==> src/rtl/tdm_demux_1x4.sv <==
// 1-to-4 TDM demultiplexer: auto-scan mode decodes sync-framed serial bits into
// four channel outputs; direct mode writes the selected channel straight from din.
module tdm_demux_1x4 (
    input  logic       clk,
    input  logic       rst_n,
    input  logic       auto,
    input  logic       s1,
    input  logic       s0,
    input  logic       din,
    input  logic       din_valid,
    input  logic       sync,
    output logic [3:0] y,
    output logic       frame_valid,
    output logic [1:0] slot,
    output logic       sync_err
);

    typedef enum logic {IDLE = 1'b0, RUN = 1'b1} state_t;

    state_t     state, state_n;
    logic [1:0] slot_n;
    logic [2:0] shadow, shadow_n;
    logic [3:0] y_n;
    logic       fv_n, se_n;

    always_ff @(posedge clk) begin
        if (!rst_n) begin
            state       <= IDLE;
            slot        <= 2'd0;
            shadow      <= 3'd0;
            y           <= 4'd0;
            frame_valid <= 1'b0;
            sync_err    <= 1'b0;
        end else begin
            state       <= state_n;
            slot        <= slot_n;
            shadow      <= shadow_n;
            y           <= y_n;
            frame_valid <= fv_n;
            sync_err    <= se_n;
        end
    end

    always_comb begin
        state_n  = state;
        slot_n   = slot;
        shadow_n = shadow;
        y_n      = y;
        fv_n     = 1'b0;
        se_n     = 1'b0;
        if (!auto) begin
            // Direct mode parks the framer so re-entering auto always hunts for sync.
            state_n  = IDLE;
            slot_n   = 2'd0;
            shadow_n = 3'd0;
            if (din_valid)
                y_n[{s1, s0}] = din;
        end else if (din_valid) begin
            if (sync) begin
                // Sync always restarts the frame; only mid-frame sync is an error.
                se_n     = (state == RUN) && (slot != 2'd0);
                state_n  = RUN;
                shadow_n = {2'b00, din};
                slot_n   = 2'd1;
            end else if (state == RUN) begin
                case (slot)
                    2'd0: begin
                        se_n    = 1'b1;
                        state_n = IDLE;
                    end
                    2'd1: begin
                        shadow_n[1] = din;
                        slot_n      = 2'd2;
                    end
                    2'd2: begin
                        shadow_n[2] = din;
                        slot_n      = 2'd3;
                    end
                    default: begin
                        y_n    = {din, shadow};
                        fv_n   = 1'b1;
                        slot_n = 2'd0;
                    end
                endcase
            end
        end
    end

endmodule

==> config.mk <==
export PLATFORM = ihp-sg13g2
export DESIGN_NAME = tdm_demux_1x4
export DESIGN_NICKNAME = d
export VERILOG_FILES = /design/src/rtl/tdm_demux_1x4.sv
export SDC_FILE = /design/constraint.sdc
export NUM_CORES = 1
export LEC_CHECK = 0
export BUFFER_PORTS_ARGS = -buffer_cell sg13g2_buf_2
export CAP_MARGIN = 20
export CELL_PAD_IN_SITES_DETAIL_PLACEMENT = 0
export CELL_PAD_IN_SITES_GLOBAL_PLACEMENT = 1
export CORE_AREA = 24 24 87 90
export CTS_CLUSTER_SIZE = 8
export DETAILED_ROUTE_END_ITERATION = 16
export DIE_AREA = 0 0 111 114
export PLACE_DENSITY = 0.63
export SLEW_MARGIN = 5
export SYNTH_ARGS = -nofsm -noshare
export SYNTH_HDL_FRONTEND = slang
export SYNTH_SLANG_ARGS = --single-unit
==> constraint.sdc <==
create_clock -name clk -period 1.2 [get_ports clk]
set_input_delay 0 -clock clk [delete_from_list [all_inputs] [get_ports clk]]
set_output_delay 0 -clock clk [all_outputs]
set_load 0.01 [all_outputs]
==> insert_results.sql, run 1 <==
INSERT INTO impl_metrics (metric_group, metric, value, unit) VALUES
('synthesis', 'synth_top_cell_area_share', '0.4779', ''),
('power', 'power_switching_share', '0.1656', ''),
('placed_design', 'setup_ws_pre_cts', '0.2295', 'ns'),
('setup_path', 'setup.worst_path.start_class', 'register', ''),
('power', 'power.density_cell_area', '509.6', 'nW/um2'),
('synthesis', 'synthTopCellsByArea', 'sg13g2_dfrbpq_1 (48%), sg13g2_mux2_1 (8.9%), sg13g2_nor2b_1 (7.4%), sg13g2_nand2_1 (4.7%), sg13g2_nor2_1 (4.1%)', ''),
('min_path', 'whs_path_depth', '3', ''),
('timing', 'worst_pin_slew', '0.2165', 'ns'),
('power', 'clock_power_share', '0.185', ''),
('timing', 'rsz0062_at_grt', 'false', ''),
('setup_path', 'slowest_delay', '0.28', 'ns'),
('placed_design', 'routabilityCongestion', '0.4905', ''),
('detailed_routing', 'drc_violation_count_after_routing', '0', ''),
('power', 'share_comb_of_total_power', '0.084', ''),
('detailed_routing', 'routed_wl', '2.092', 'mm'),
('synthesis', 'yosys.area.top_type', 'sg13g2_dfrbpq_1', ''),
('synthesis', 'ys.warnings.count', '1', ''),
('cells_and_area', 'design.final.nets', '117', ''),
('clocking', 'clk_pin_slew', '0.08', 'ns'),
('detailed_routing', 'detail_route.vias_per_cell', '5.093', ''),
('setup_path', 'critPathTopFamily', 'flip-flops', ''),
('synthesis', 'netlist_instances', '77', ''),
('global_routing', 'grt_first_pass_wirelength', '3.477', 'mm'),
('setup_path', 'path_depth', '4', ''),
('clocking', 'numCtsBuffers', '3', ''),
('power', 'leakage_power_figure', '148.4', 'nW'),
('floorplanning', 'initial_core_util', '0.3235', ''),
('global_routing', 'gr_util_all_layers', '0.02514', ''),
('setup_path', 'slowest_stage', 'sg13g2_dfrbpq_1', ''),
('setup_path', 'timing.critical_path.required', '1.26', 'ns'),
('setup_path', 'timing.rr.end', 'y[2]$_SDFFE_PN0P_', ''),
('floorplanning', 'die_width', '111', 'um'),
('synthesis', 'ys_ff_latch', '12', ''),
('clocking', 'post-cts-setup-buffers', '0', ''),
('synthesis', 'synthesis.area_per_instance', '15.98', 'um2'),
('detailed_routing', 'firstDrtPassIters', '3', ''),
('setup_path', 'cp_capture_point', 'y[2]$_SDFFE_PN0P_', ''),
('setup_path', 'r2r_cells', '4', ''),
('detailed_routing', 'wl_per_cell', '19.55', 'um'),
('timing', 'final_hold_viol_count', '0', ''),
('timing', 'worst_clock_skew', '0.005304', 'ns'),
('status', 'outcome', 'finished, final reports clean', ''),
('setup_path', 'crit_arrival', '1.05', 'ns'),
('clocking', 'cts_tree', 'built', ''),
('synthesis', 'yosysUniqueCellTypes', '19', ''),
('cells_and_area', 'antennaDiodeCount', '0', ''),
('synthesis', 'post_synth_instance_area', '1230', 'um2'),
('clocking', 'cts-root-to-sink-buffers', '2', ''),
('floorplanning', 'design.core.area', '3803', 'um2'),
('timing', 'pins_over_their_fanout_limit', '0', ''),
('setup_path', 'timing.rr.start', 'slot[0]$_SDFFE_PN0P_', ''),
('placed_design', 'post_dp_cell_area', '1435', 'um2'),
('clocking', 'clock_tree.htree_level_count', '1', ''),
('timing', 'timing.final.crit_share', '0.8278', ''),
('setup_path', 'worstSetupStartpoint', 'slot[0]$_SDFFE_PN0P_', ''),
('detailed_routing', 'number_of_nets_with_antenna_violations_after_detailed_routing', '0', ''),
('power', 'seqPwrFrac', '0.732', ''),
('clocking', 'cts-hold-fix-buffers', '0', ''),
('timing', 'finalSetupTns', '0', 'ns'),
('floorplanning', 'die_area', '12650', 'um2'),
('setup_path', 'critPathBufInv', '0', ''),
('timing', 'finalSetupViolations', '0', ''),
('placed_design', 'io_buffer_count', '15', ''),
('min_path', 'worst_hold_path_type', 'in -> reg', ''),
('cells_and_area', 'core_utilization_of_the_finished_layout', '0.3845', ''),
('setup_path', 'worst-r2r-setup-slack', '0.21', 'ns'),
('placed_design', 'place.detailed.instances', '104', ''),
('power', 'vdd.ir_drop.worst', '1759', 'uV'),
('power', 'power.net_switching', '0.1234', 'mW'),
('setup_path', 'path_cells', 'nand2_1 > o21ai_1 > nor2b_1 > mux2_1', ''),
('setup_path', 'worstSetupEndpointType', 'register', '');
## power groups by stage
stage	clock (mW)	sequential (mW)	combinational [mW]
2_1_floorplan	0	0.558	0.0421
3_3_place_gp	0	0.557	0.0635
3_5_place_dp	0	0.557	0.0623
4_1_cts	0.144	0.545	0.0625
5_1_grt	0.161	0.543	0.0718
6_report	0.138	0.545	0.0623
## cell usage in the layout (no fill, tap or decap), drive strengths merged
master,instances
o21ai,5
and2,5
nor3,1
nor2b,10
a21oi,5
tiehi,12
nand3,2
a21o,2
nand2,8
dfrbpq,12
nand2b,4
buf,21
mux2,6
nor2,7
xnor2,1
a22oi,3
nor4,1
inv,2
## final cells by class
cell class	instances	area, um2
Clock buffer	3	27.22
Fill cell	263	2341
Inverter	2	10.89
Multi-Input combinational cell	60	591.5
Sequential cell	12	587.9
Tie cell	12	87.09
Timing Repair Buffer	18	157.9
## worst min path at each step
| stage | start | to | slack (ns) |
|---|---|---|---|
| global placement | din | shadow[0]$_SDFFE_PN0P_ | 0.21 |
| floorplan | din | shadow[0]$_SDFFE_PN0P_ | 0.11 |
| CTS | din | shadow[0]$_SDFFE_PN0P_ | 0.03 |
| detailed placement | din | shadow[0]$_SDFFE_PN0P_ | 0.22 |
| global route | din | shadow[0]$_SDFFE_PN0P_ | 0.05 |
| finish | din | shadow[0]$_SDFFE_PN0P_ | 0.03 |
## synth_stat cells (all sizes together)
master,instances
nand2b,4
nor4,1
tiehi,1
o21ai,5
nand2,8
xnor2,1
and2,5
buf,2
nor2,7
mux2,6
nor3,1
a22oi,3
a21oi,5
a21o,2
nor2b,10
inv,2
nand3,2
dfrbpq,12
## through the flow
stage | hold slack, ns | total power, mW
2_1_floorplan | 0.1090 | 0.5999
3_3_place_gp | 0.2136 | 0.6206
3_5_place_dp | 0.2177 | 0.6198
4_1_cts | 0.02739 | 0.7510
5_1_grt | 0.04684 | 0.7759
6_report | 0.02802 | 0.7453
## cells by family (layout without fill, tap and decap cells)
group,after synthesis,after routing,synth area share
buffers and inverters,4,23,0.03540
XOR/XNOR,1,1,0.01180
multiplexers,6,6,0.08850
AO/OA/AOI/OAI,15,15,0.1209
other,1,12,0.005900
flip-flops,12,12,0.4779
AND/OR/NAND/NOR,38,38,0.2596
## worst register-to-register path, delay by kind of cell, from the launching register on
kind               cells  stage delay [ns]
AOI/OAI and AO/OA      1             0.19
and+or+nand+nor        2             0.25
DFF                    1             0.28
muxes                  1             0.17
## layer usage
layer	wire length, um	global-route usage	part of all wire
Metal2	1181	0.06402	0.56
Metal5	0	0	0
Metal4	10	0	0.0048
Metal3	900	0.03978	0.43
## flip-flops by register name, indices dropped and copies added, names as in the netlist
register,count
slot,2
y,4
shadow,3
frame_valid,1
state,1
sync_err,1
Power figures use the tool's default switching activity.
==> run 2: changes to the inputs <==
==> constraint.sdc (replaced) <==
create_clock -name clk -period 1 [get_ports clk]
set_input_delay 0 -clock clk [delete_from_list [all_inputs] [get_ports clk]]
set_output_delay 0 -clock clk [all_outputs]
set_load 0.01 [all_outputs]
==> insert_results.sql, run 2 (synthesis gave the netlist of run 1 again) <==
INSERT INTO impl_metrics (metric_group, metric, value, unit) VALUES
('flow_run', 'cap_viol_max_count', '0', ''),
('clocking', 'clock_tree.htree_level_count', '1', ''),
('clocking', 'post-cts-setup-buffers', '0', ''),
('placed_design', 'place.detailed.instances', '107', ''),
('cells_and_area', 'regMostFlops', 'y', ''),
('timing', 'worst_clock_skew', '0.001544', 'ns'),
('clocking', 'cts-root-to-sink-buffers', '2', ''),
('global_routing', 'antenna_found_initial', '0', ''),
('detailed_routing', 'wl_per_cell', '19.77', 'um'),
('status', 'outcome', 'finished, final reports clean', ''),
('global_routing', 'gr_util_all_layers', '0.02564', ''),
('timing', 'finalSetupTns', '0', 'ns'),
('timing', 'final_hold_viol_count', '0', ''),
('timing', 'timing.final.crit_share', '0.9312', ''),
('clocking', 'cts_tree', 'built', ''),
('floorplanning', 'io_pins', '16', ''),
('clocking', 'clk-insertion-delay-late', '0.17', 'ns'),
('floorplanning', 'tap_cells', '0', ''),
('timing', 'holdWs', '0.02359', 'ns'),
('power', 'power.density_cell_area', '601.9', 'nW/um2'),
('global_routing', 'grt_first_pass_wirelength', '3.484', 'mm'),
('min_path', 'worst_hold_path_type', 'in -> reg', ''),
('detailed_routing', 'drc_violation_count_after_routing', '0', ''),
('timing', 'worst_pin_slew', '0.1801', 'ns'),
('timing', 'post-route-worst-setup-slack', '0.06878', 'ns'),
('timing', 'pins_over_their_fanout_limit', '0', ''),
('power', 'finalPower', '0.8933', 'mW'),
('detailed_routing', 'detail_route.vias_per_cell', '5.064', ''),
('clocking', 'clock-sinks', '12', ''),
('cells_and_area', 'final_cells', '110', ''),
('clocking', 'clk_pin_slew', '0.07', 'ns'),
('clocking', 'numCtsBuffers', '3', ''),
('setup_path', 'worstPathMaxFanout', '5', ''),
('floorplanning', 'design.core.area', '3803', 'um2'),
('setup_path', 'setup.worst_path.start_class', 'register', ''),
('floorplanning', 'fp-row-count', '16', ''),
('cells_and_area', 'fraction_of_final_layout_cells_with_drive_strength_greater_than_1', '0.1636', ''),
('placed_design', 'io_buffer_count', '15', ''),
('detailed_routing', 'routed_wl', '2.175', 'mm'),
('clocking', 'cts-hold-fix-buffers', '0', ''),
('detailed_routing', 'first_iter_violations', '34', ''),
('setup_path', 'type_of_the_worst_setup_path', 'reg -> reg', ''),
('setup_path', 'worstSetupEndpointType', 'register', ''),
('cells_and_area', 'area_delta_synth_final', '20.65', '%'),
('global_routing', 'pin_count_of_the_biggest_net_entering_global_routing', '9', ''),
('floorplanning', 'die-height', '114', 'um'),
('power', 'leakage_power_figure', '146.4', 'nW'),
('cells_and_area', 'design.final.nets', '120', ''),
('timing', 'timing.final.max_slew_violations', '0', ''),
('cells_and_area', 'layout_commonest_cell', 'sg13g2_buf_2', ''),
('detailed_routing', 'routed-via-count', '557', ''),
('global_routing', 'total_gr_overflow', '0', ''),
('setup_path', 'timing.critical_path.required', '1.06', 'ns'),
('global_routing', 'first_global_vias', '585', ''),
('timing', 'layout_min_cycle_time', '0.9312', 'ns'),
('timing', 'rsz0062_at_grt', 'true', ''),
('floorplanning', 'die_area', '12650', 'um2'),
('placed_design', 'post_dp_cell_area', '1457', 'um2'),
('power', 'vdd.ir_drop.worst', '2249', 'uV'),
('placed_design', 'hpwlAfterDp', '1.810', 'mm'),
('timing', 'finalSetupViolations', '0', ''),
('clocking', 'cts_root_buffer', 'sg13g2_buf_2', ''),
('cells_and_area', 'max_reg_flops', '4', ''),
('detailed_routing', 'firstDrtPassIters', '4', ''),
('placed_design', 'routabilityCongestion', '0.4893', ''),
('cells_and_area', 'antennaDiodeCount', '0', ''),
('placed_design', 'setup_ws_pre_cts', '0.08184', 'ns'),
('clocking', 'cts-resized-gates', '0', ''),
('cells_and_area', 'layout_common_cells', 'sg13g2_buf_2 (18), sg13g2_dfrbpq_1 (12), sg13g2_tiehi (12)', ''),
('timing', 'maxClockFrequency', '1074', 'MHz'),
('floorplanning', 'die_width', '111', 'um'),
('setup_path', 'crit_arrival', '1.00', 'ns'),
('floorplanning', 'initial_core_util', '0.3235', ''),
('timing', 'max_slew_margin', '0.9282', ''),
('detailed_routing', 'number_of_nets_with_antenna_violations_after_detailed_routing', '0', ''),
('cells_and_area', 'core_utilization_of_the_finished_layout', '0.3903', ''),
('cells_and_area', 'finalInstanceArea', '1484', 'um2'),
('cells_and_area', 'biggestRegsByFlops', 'y: 4 flops, shadow: 3 flops, slot: 2 flops', '');
==> run 2: worst paths after layout <==
| check | end | cells after the start | slack (ns) | from |
|---|---|---|---|---|
| worst min register to register | shadow[0]$_SDFFE_PN0P_ | 2 | 0.31 | shadow[0]$_SDFFE_PN0P_ |
| worst max register to register | y[1]$_SDFFE_PN0P_ | 4 | 0.07 | state$_SDFFE_PN0P_ |
| worst max-delay path | y[1]$_SDFFE_PN0P_ | 4 | 0.07 | state$_SDFFE_PN0P_ |
| worst min-delay path | shadow[0]$_SDFFE_PN0P_ | 3 | 0.02 | din |
==> run 2: routing by layer <==
layer / track usage / routed length [um] / share of wire
Metal5: 0 / 0 / 0
Metal4: 0 / 2 / 0.00092
Metal3: 0.04035 / 905 / 0.42
Metal2: 0.06556 / 1267 / 0.58
==> run 2: area by class of cell <==
type                    count  area, um2
fillers                   264       2319
multi-input cells          60      591.5
flip-flops and latches     12      587.9
repair buffers             21      179.6
tie cells                  12      87.09
clock buffers               3      27.22
inverters                   2      10.89
==> run 2: critical path, stage by stage, from the launching register on <==
cell and delay [ns]:
sg13g2_dfrbpq_1 0.24, sg13g2_nand2_1 0.09, sg13g2_o21ai_1 0.17, sg13g2_nor2b_1 0.16
sg13g2_mux2_1 0.17
==> run 2: power by group <==
| part | switching, mW | internal (mW) |
|---|---|---|
| combinational | 0.0424 | 0.0359 |
| sequential | 0.00248 | 0.651 |
| clock | 0.101 | 0.0603 |
==> run 3: changes to the inputs <==
--- a/config.mk
+++ b/config.mk
@@ -13,7 +13,7 @@
 export CTS_CLUSTER_SIZE = 8
 export DETAILED_ROUTE_END_ITERATION = 16
 export DIE_AREA = 0 0 111 114
-export PLACE_DENSITY = 0.63
+export PLACE_DENSITY = 0.65
 export SLEW_MARGIN = 5
 export SYNTH_ARGS = -nofsm -noshare
 export SYNTH_HDL_FRONTEND = slang
==> constraint.sdc (replaced) <==
create_clock -name clk -period 0.8 [get_ports clk]
set_input_delay 0 -clock clk [delete_from_list [all_inputs] [get_ports clk]]
set_output_delay 0 -clock clk [all_outputs]
set_load 0.01 [all_outputs]
==> insert_results.sql, run 3 (synthesis gave the netlist of run 1 again) <==
INSERT INTO impl_metrics (metric_group, metric, value, unit) VALUES
('setup_path', 'r2r_cells', '5', ''),
('detailed_routing', 'wl_per_cell', '18.67', 'um'),
('timing', 'finalSetupViolations', '5', ''),
('detailed_routing', 'firstDrtPassIters', '3', ''),
('cells_and_area', 'multi_input_comb_area', '613.3', 'um2'),
('detailed_routing', 'routed_wl', '2.315', 'mm'),
('cells_and_area', 'regMostFlops', 'y', ''),
('power', 'power.density_cell_area', '708.6', 'nW/um2'),
('placed_design', 'io_buffer_count', '15', ''),
('clocking', 'numCtsBuffers', '3', ''),
('timing', 'worst_pin_slew', '0.1319', 'ns'),
('cells_and_area', 'antennaDiodeCount', '0', ''),
('setup_path', 'slowest_stage', 'sg13g2_dfrbpq_2', ''),
('timing', 'timing.final.max_slew_violations', '0', ''),
('clocking', 'clock_tree.htree_level_count', '1', ''),
('timing', 'final_hold_viol_count', '0', ''),
('setup_path', 'crit_arrival', '0.91', 'ns'),
('floorplanning', 'design.core.area', '3803', 'um2'),
('detailed_routing', 'drc_violation_count_after_routing', '0', ''),
('cells_and_area', 'finalInstanceArea', '1618', 'um2'),
('cells_and_area', 'core_utilization_of_the_finished_layout', '0.4256', ''),
('setup_path', 'timing.rr.start', 'slot[1]$_SDFFE_PN0P_', ''),
('cells_and_area', 'area_delta_synth_final', '31.56', '%'),
('floorplanning', 'die_width', '111', 'um'),
('floorplanning', 'initial_core_util', '0.3235', ''),
('floorplanning', 'io_pins', '16', ''),
('setup_path', 'timing.critical_path.required', '0.87', 'ns'),
('placed_design', 'hpwlAfterDp', '1.876', 'mm'),
('timing', 'post-route-worst-setup-slack', '-0.03761', 'ns'),
('setup_path', 'worstPathMaxFanout', '4', ''),
('placed_design', 'place.detailed.instances', '116', ''),
('flow_run', 'cap_viol_max_count', '0', ''),
('setup_path', 'worstSetupEndpointType', 'register', ''),
('placed_design', 'setup_ws_pre_cts', '-0.07526', 'ns'),
('min_path', 'hold_path_end', 'shadow[0]$_SDFFE_PN0P_', ''),
('min_path', 'timing.hold.worst.start', 'din', ''),
('setup_path', 'path_cells', 'nand2b_1 > o21ai_1 > buf_2 > nor2b_2 > mux2_1', ''),
('clocking', 'cts-root-to-sink-buffers', '2', ''),
('global_routing', 'grt_first_pass_wirelength', '3.715', 'mm'),
('clocking', 'clk-insertion-delay-late', '0.18', 'ns'),
('detailed_routing', 'detail_route.vias_per_cell', '4.911', ''),
('clocking', 'cts_root_buffer', 'sg13g2_buf_2', ''),
('timing', 'worst_clock_skew', '0.007822', 'ns'),
('power', 'leakage_power_figure', '140.2', 'nW'),
('global_routing', 'antenna_found_initial', '0', ''),
('min_path', 'whs_path_depth', '3', ''),
('cells_and_area', 'biggestRegsByFlops', 'y: 4 flops, shadow: 3 flops, slot: 2 flops', ''),
('clocking', 'clock-sinks', '12', ''),
('cells_and_area', 'design.final.nets', '133', ''),
('cells_and_area', 'layout_commonest_cell', 'sg13g2_buf_2', ''),
('power', 'vdd.ir_drop.worst', '6402', 'uV'),
('status', 'outcome', 'finished with violations', ''),
('cells_and_area', 'fraction_of_final_layout_cells_with_drive_strength_greater_than_1', '0.2419', ''),
('clocking', 'cts-hold-fix-buffers', '0', ''),
('clocking', 'clk_pin_slew', '0.08', 'ns'),
('floorplanning', 'die_area', '12650', 'um2'),
('cells_and_area', 'layout_common_cells', 'sg13g2_buf_2 (22), sg13g2_buf_1 (16), sg13g2_tiehi (12)', ''),
('setup_path', 'critPathTopFamily', 'flip-flops', ''),
('placed_design', 'post_dp_cell_area', '1533', 'um2'),
('floorplanning', 'die-height', '114', 'um'),
('placed_design', 'routabilityCongestion', '0.4895', ''),
('timing', 'finalSetupTns', '-0.1442', 'ns'),
('timing', 'max_slew_margin', '0.9474', ''),
('timing', 'pins_over_their_fanout_limit', '0', ''),
('floorplanning', 'fp-row-count', '16', ''),
('cells_and_area', 'final_cells', '124', ''),
('floorplanning', 'tap_cells', '0', ''),
('timing', 'timing.final.crit_share', '1.047', ''),
('status', 'violated_checks', 'negative setup slack', ''),
('min_path', 'worst_hold_path_type', 'in -> reg', ''),
('cells_and_area', 'num-fill-cells', '252', ''),
('global_routing', 'gr_util_all_layers', '0.02712', ''),
('setup_path', 'worst-r2r-setup-slack', '-0.04', 'ns'),
('timing', 'maxClockFrequency', '1194', 'MHz'),
('timing', 'layout_min_cycle_time', '0.8376', 'ns'),
('detailed_routing', 'first_iter_violations', '42', ''),
('cells_and_area', 'area.sequential', '591.5', 'um2'),
('timing', 'rsz0062_at_grt', 'true', ''),
('setup_path', 'timing.rr.end', 'y[0]$_SDFFE_PN0P_', ''),
('global_routing', 'total_gr_overflow', '0', ''),
('setup_path', 'type_of_the_worst_setup_path', 'reg -> reg', ''),
('detailed_routing', 'routed-via-count', '609', ''),
('global_routing', 'pin_count_of_the_biggest_net_entering_global_routing', '9', ''),
('setup_path', 'critPathBufInv', '1', ''),
('setup_path', 'slowest_delay', '0.21', 'ns'),
('global_routing', 'first_global_vias', '631', ''),
('cells_and_area', 'max_reg_flops', '4', ''),
('detailed_routing', 'number_of_nets_with_antenna_violations_after_detailed_routing', '0', ''),
('clocking', 'cts_tree', 'built', ''),
('setup_path', 'setup.worst_path.start_class', 'register', '');
==> run 3: layout make-up <==
cell class	count	area share
inverters	2	0.006726
multi-input cells	60	0.3789
tie cells	12	0.05381
clock buffers	4	0.02130
flip-flops and latches	12	0.3655
repair buffers	34	0.1738
==> run 3: per-stage QoR <==
step	hold WS [ns]	total power, mW
6_report	0.01252	1.147
4_1_cts	0.002776	1.157
3_5_place_dp	0.2087	0.9373
2_1_floorplan	0.1090	0.9011
5_1_grt	0.008769	1.193
3_3_place_gp	0.2072	0.9374
==> run 3: worst max path at each step <==
stage          slack (ns)                  from  depth (start not counted)                end
2_1_floorplan       -0.03  slot[1]$_SDFFE_PN0P_                          4  y[0]$_SDFFE_PN0P_
3_3_place_gp        -0.05  slot[1]$_SDFFE_PN0P_                          4  y[0]$_SDFFE_PN0P_
3_5_place_dp        -0.08  slot[1]$_SDFFE_PN0P_                          4  y[0]$_SDFFE_PN0P_
4_1_cts             -0.07  slot[1]$_SDFFE_PN0P_                          4  y[0]$_SDFFE_PN0P_
5_1_grt             -0.09  slot[1]$_SDFFE_PN0P_                          5  y[3]$_SDFFE_PN0P_
6_report            -0.04  slot[1]$_SDFFE_PN0P_                          5  y[0]$_SDFFE_PN0P_
==> run 3: worst reg2reg max path: cells and delay by family (launching register included) <==
family	cells	stage delay [ns]
simple gates	2	0.18
mux	1	0.16
flops	1	0.21
buf+inv	1	0.11
compound gates	1	0.09
==> run 3: metal layers <==
metal   share of wire  global-route usage  routed length (um)
Metal4          0.016                   0                  36
Metal5              0                   0                   0
Metal3           0.41             0.03950                 951
Metal2           0.57             0.07366                1328
==> run 3: where the power goes <==
part / internal (mW) / switching [mW]
logic: 0.0517 / 0.0567
clock network: 0.0892 / 0.131
registers: 0.815 / 0.00304
total: 0.956 / 0.191
==> run 3: repair_timing <==
item                                    4_1_cts  5_1_grt
endpoints found under the setup margin        7        8
setup buffers                                 1        3
pin swaps                                     2        1
resized for setup                             5        1
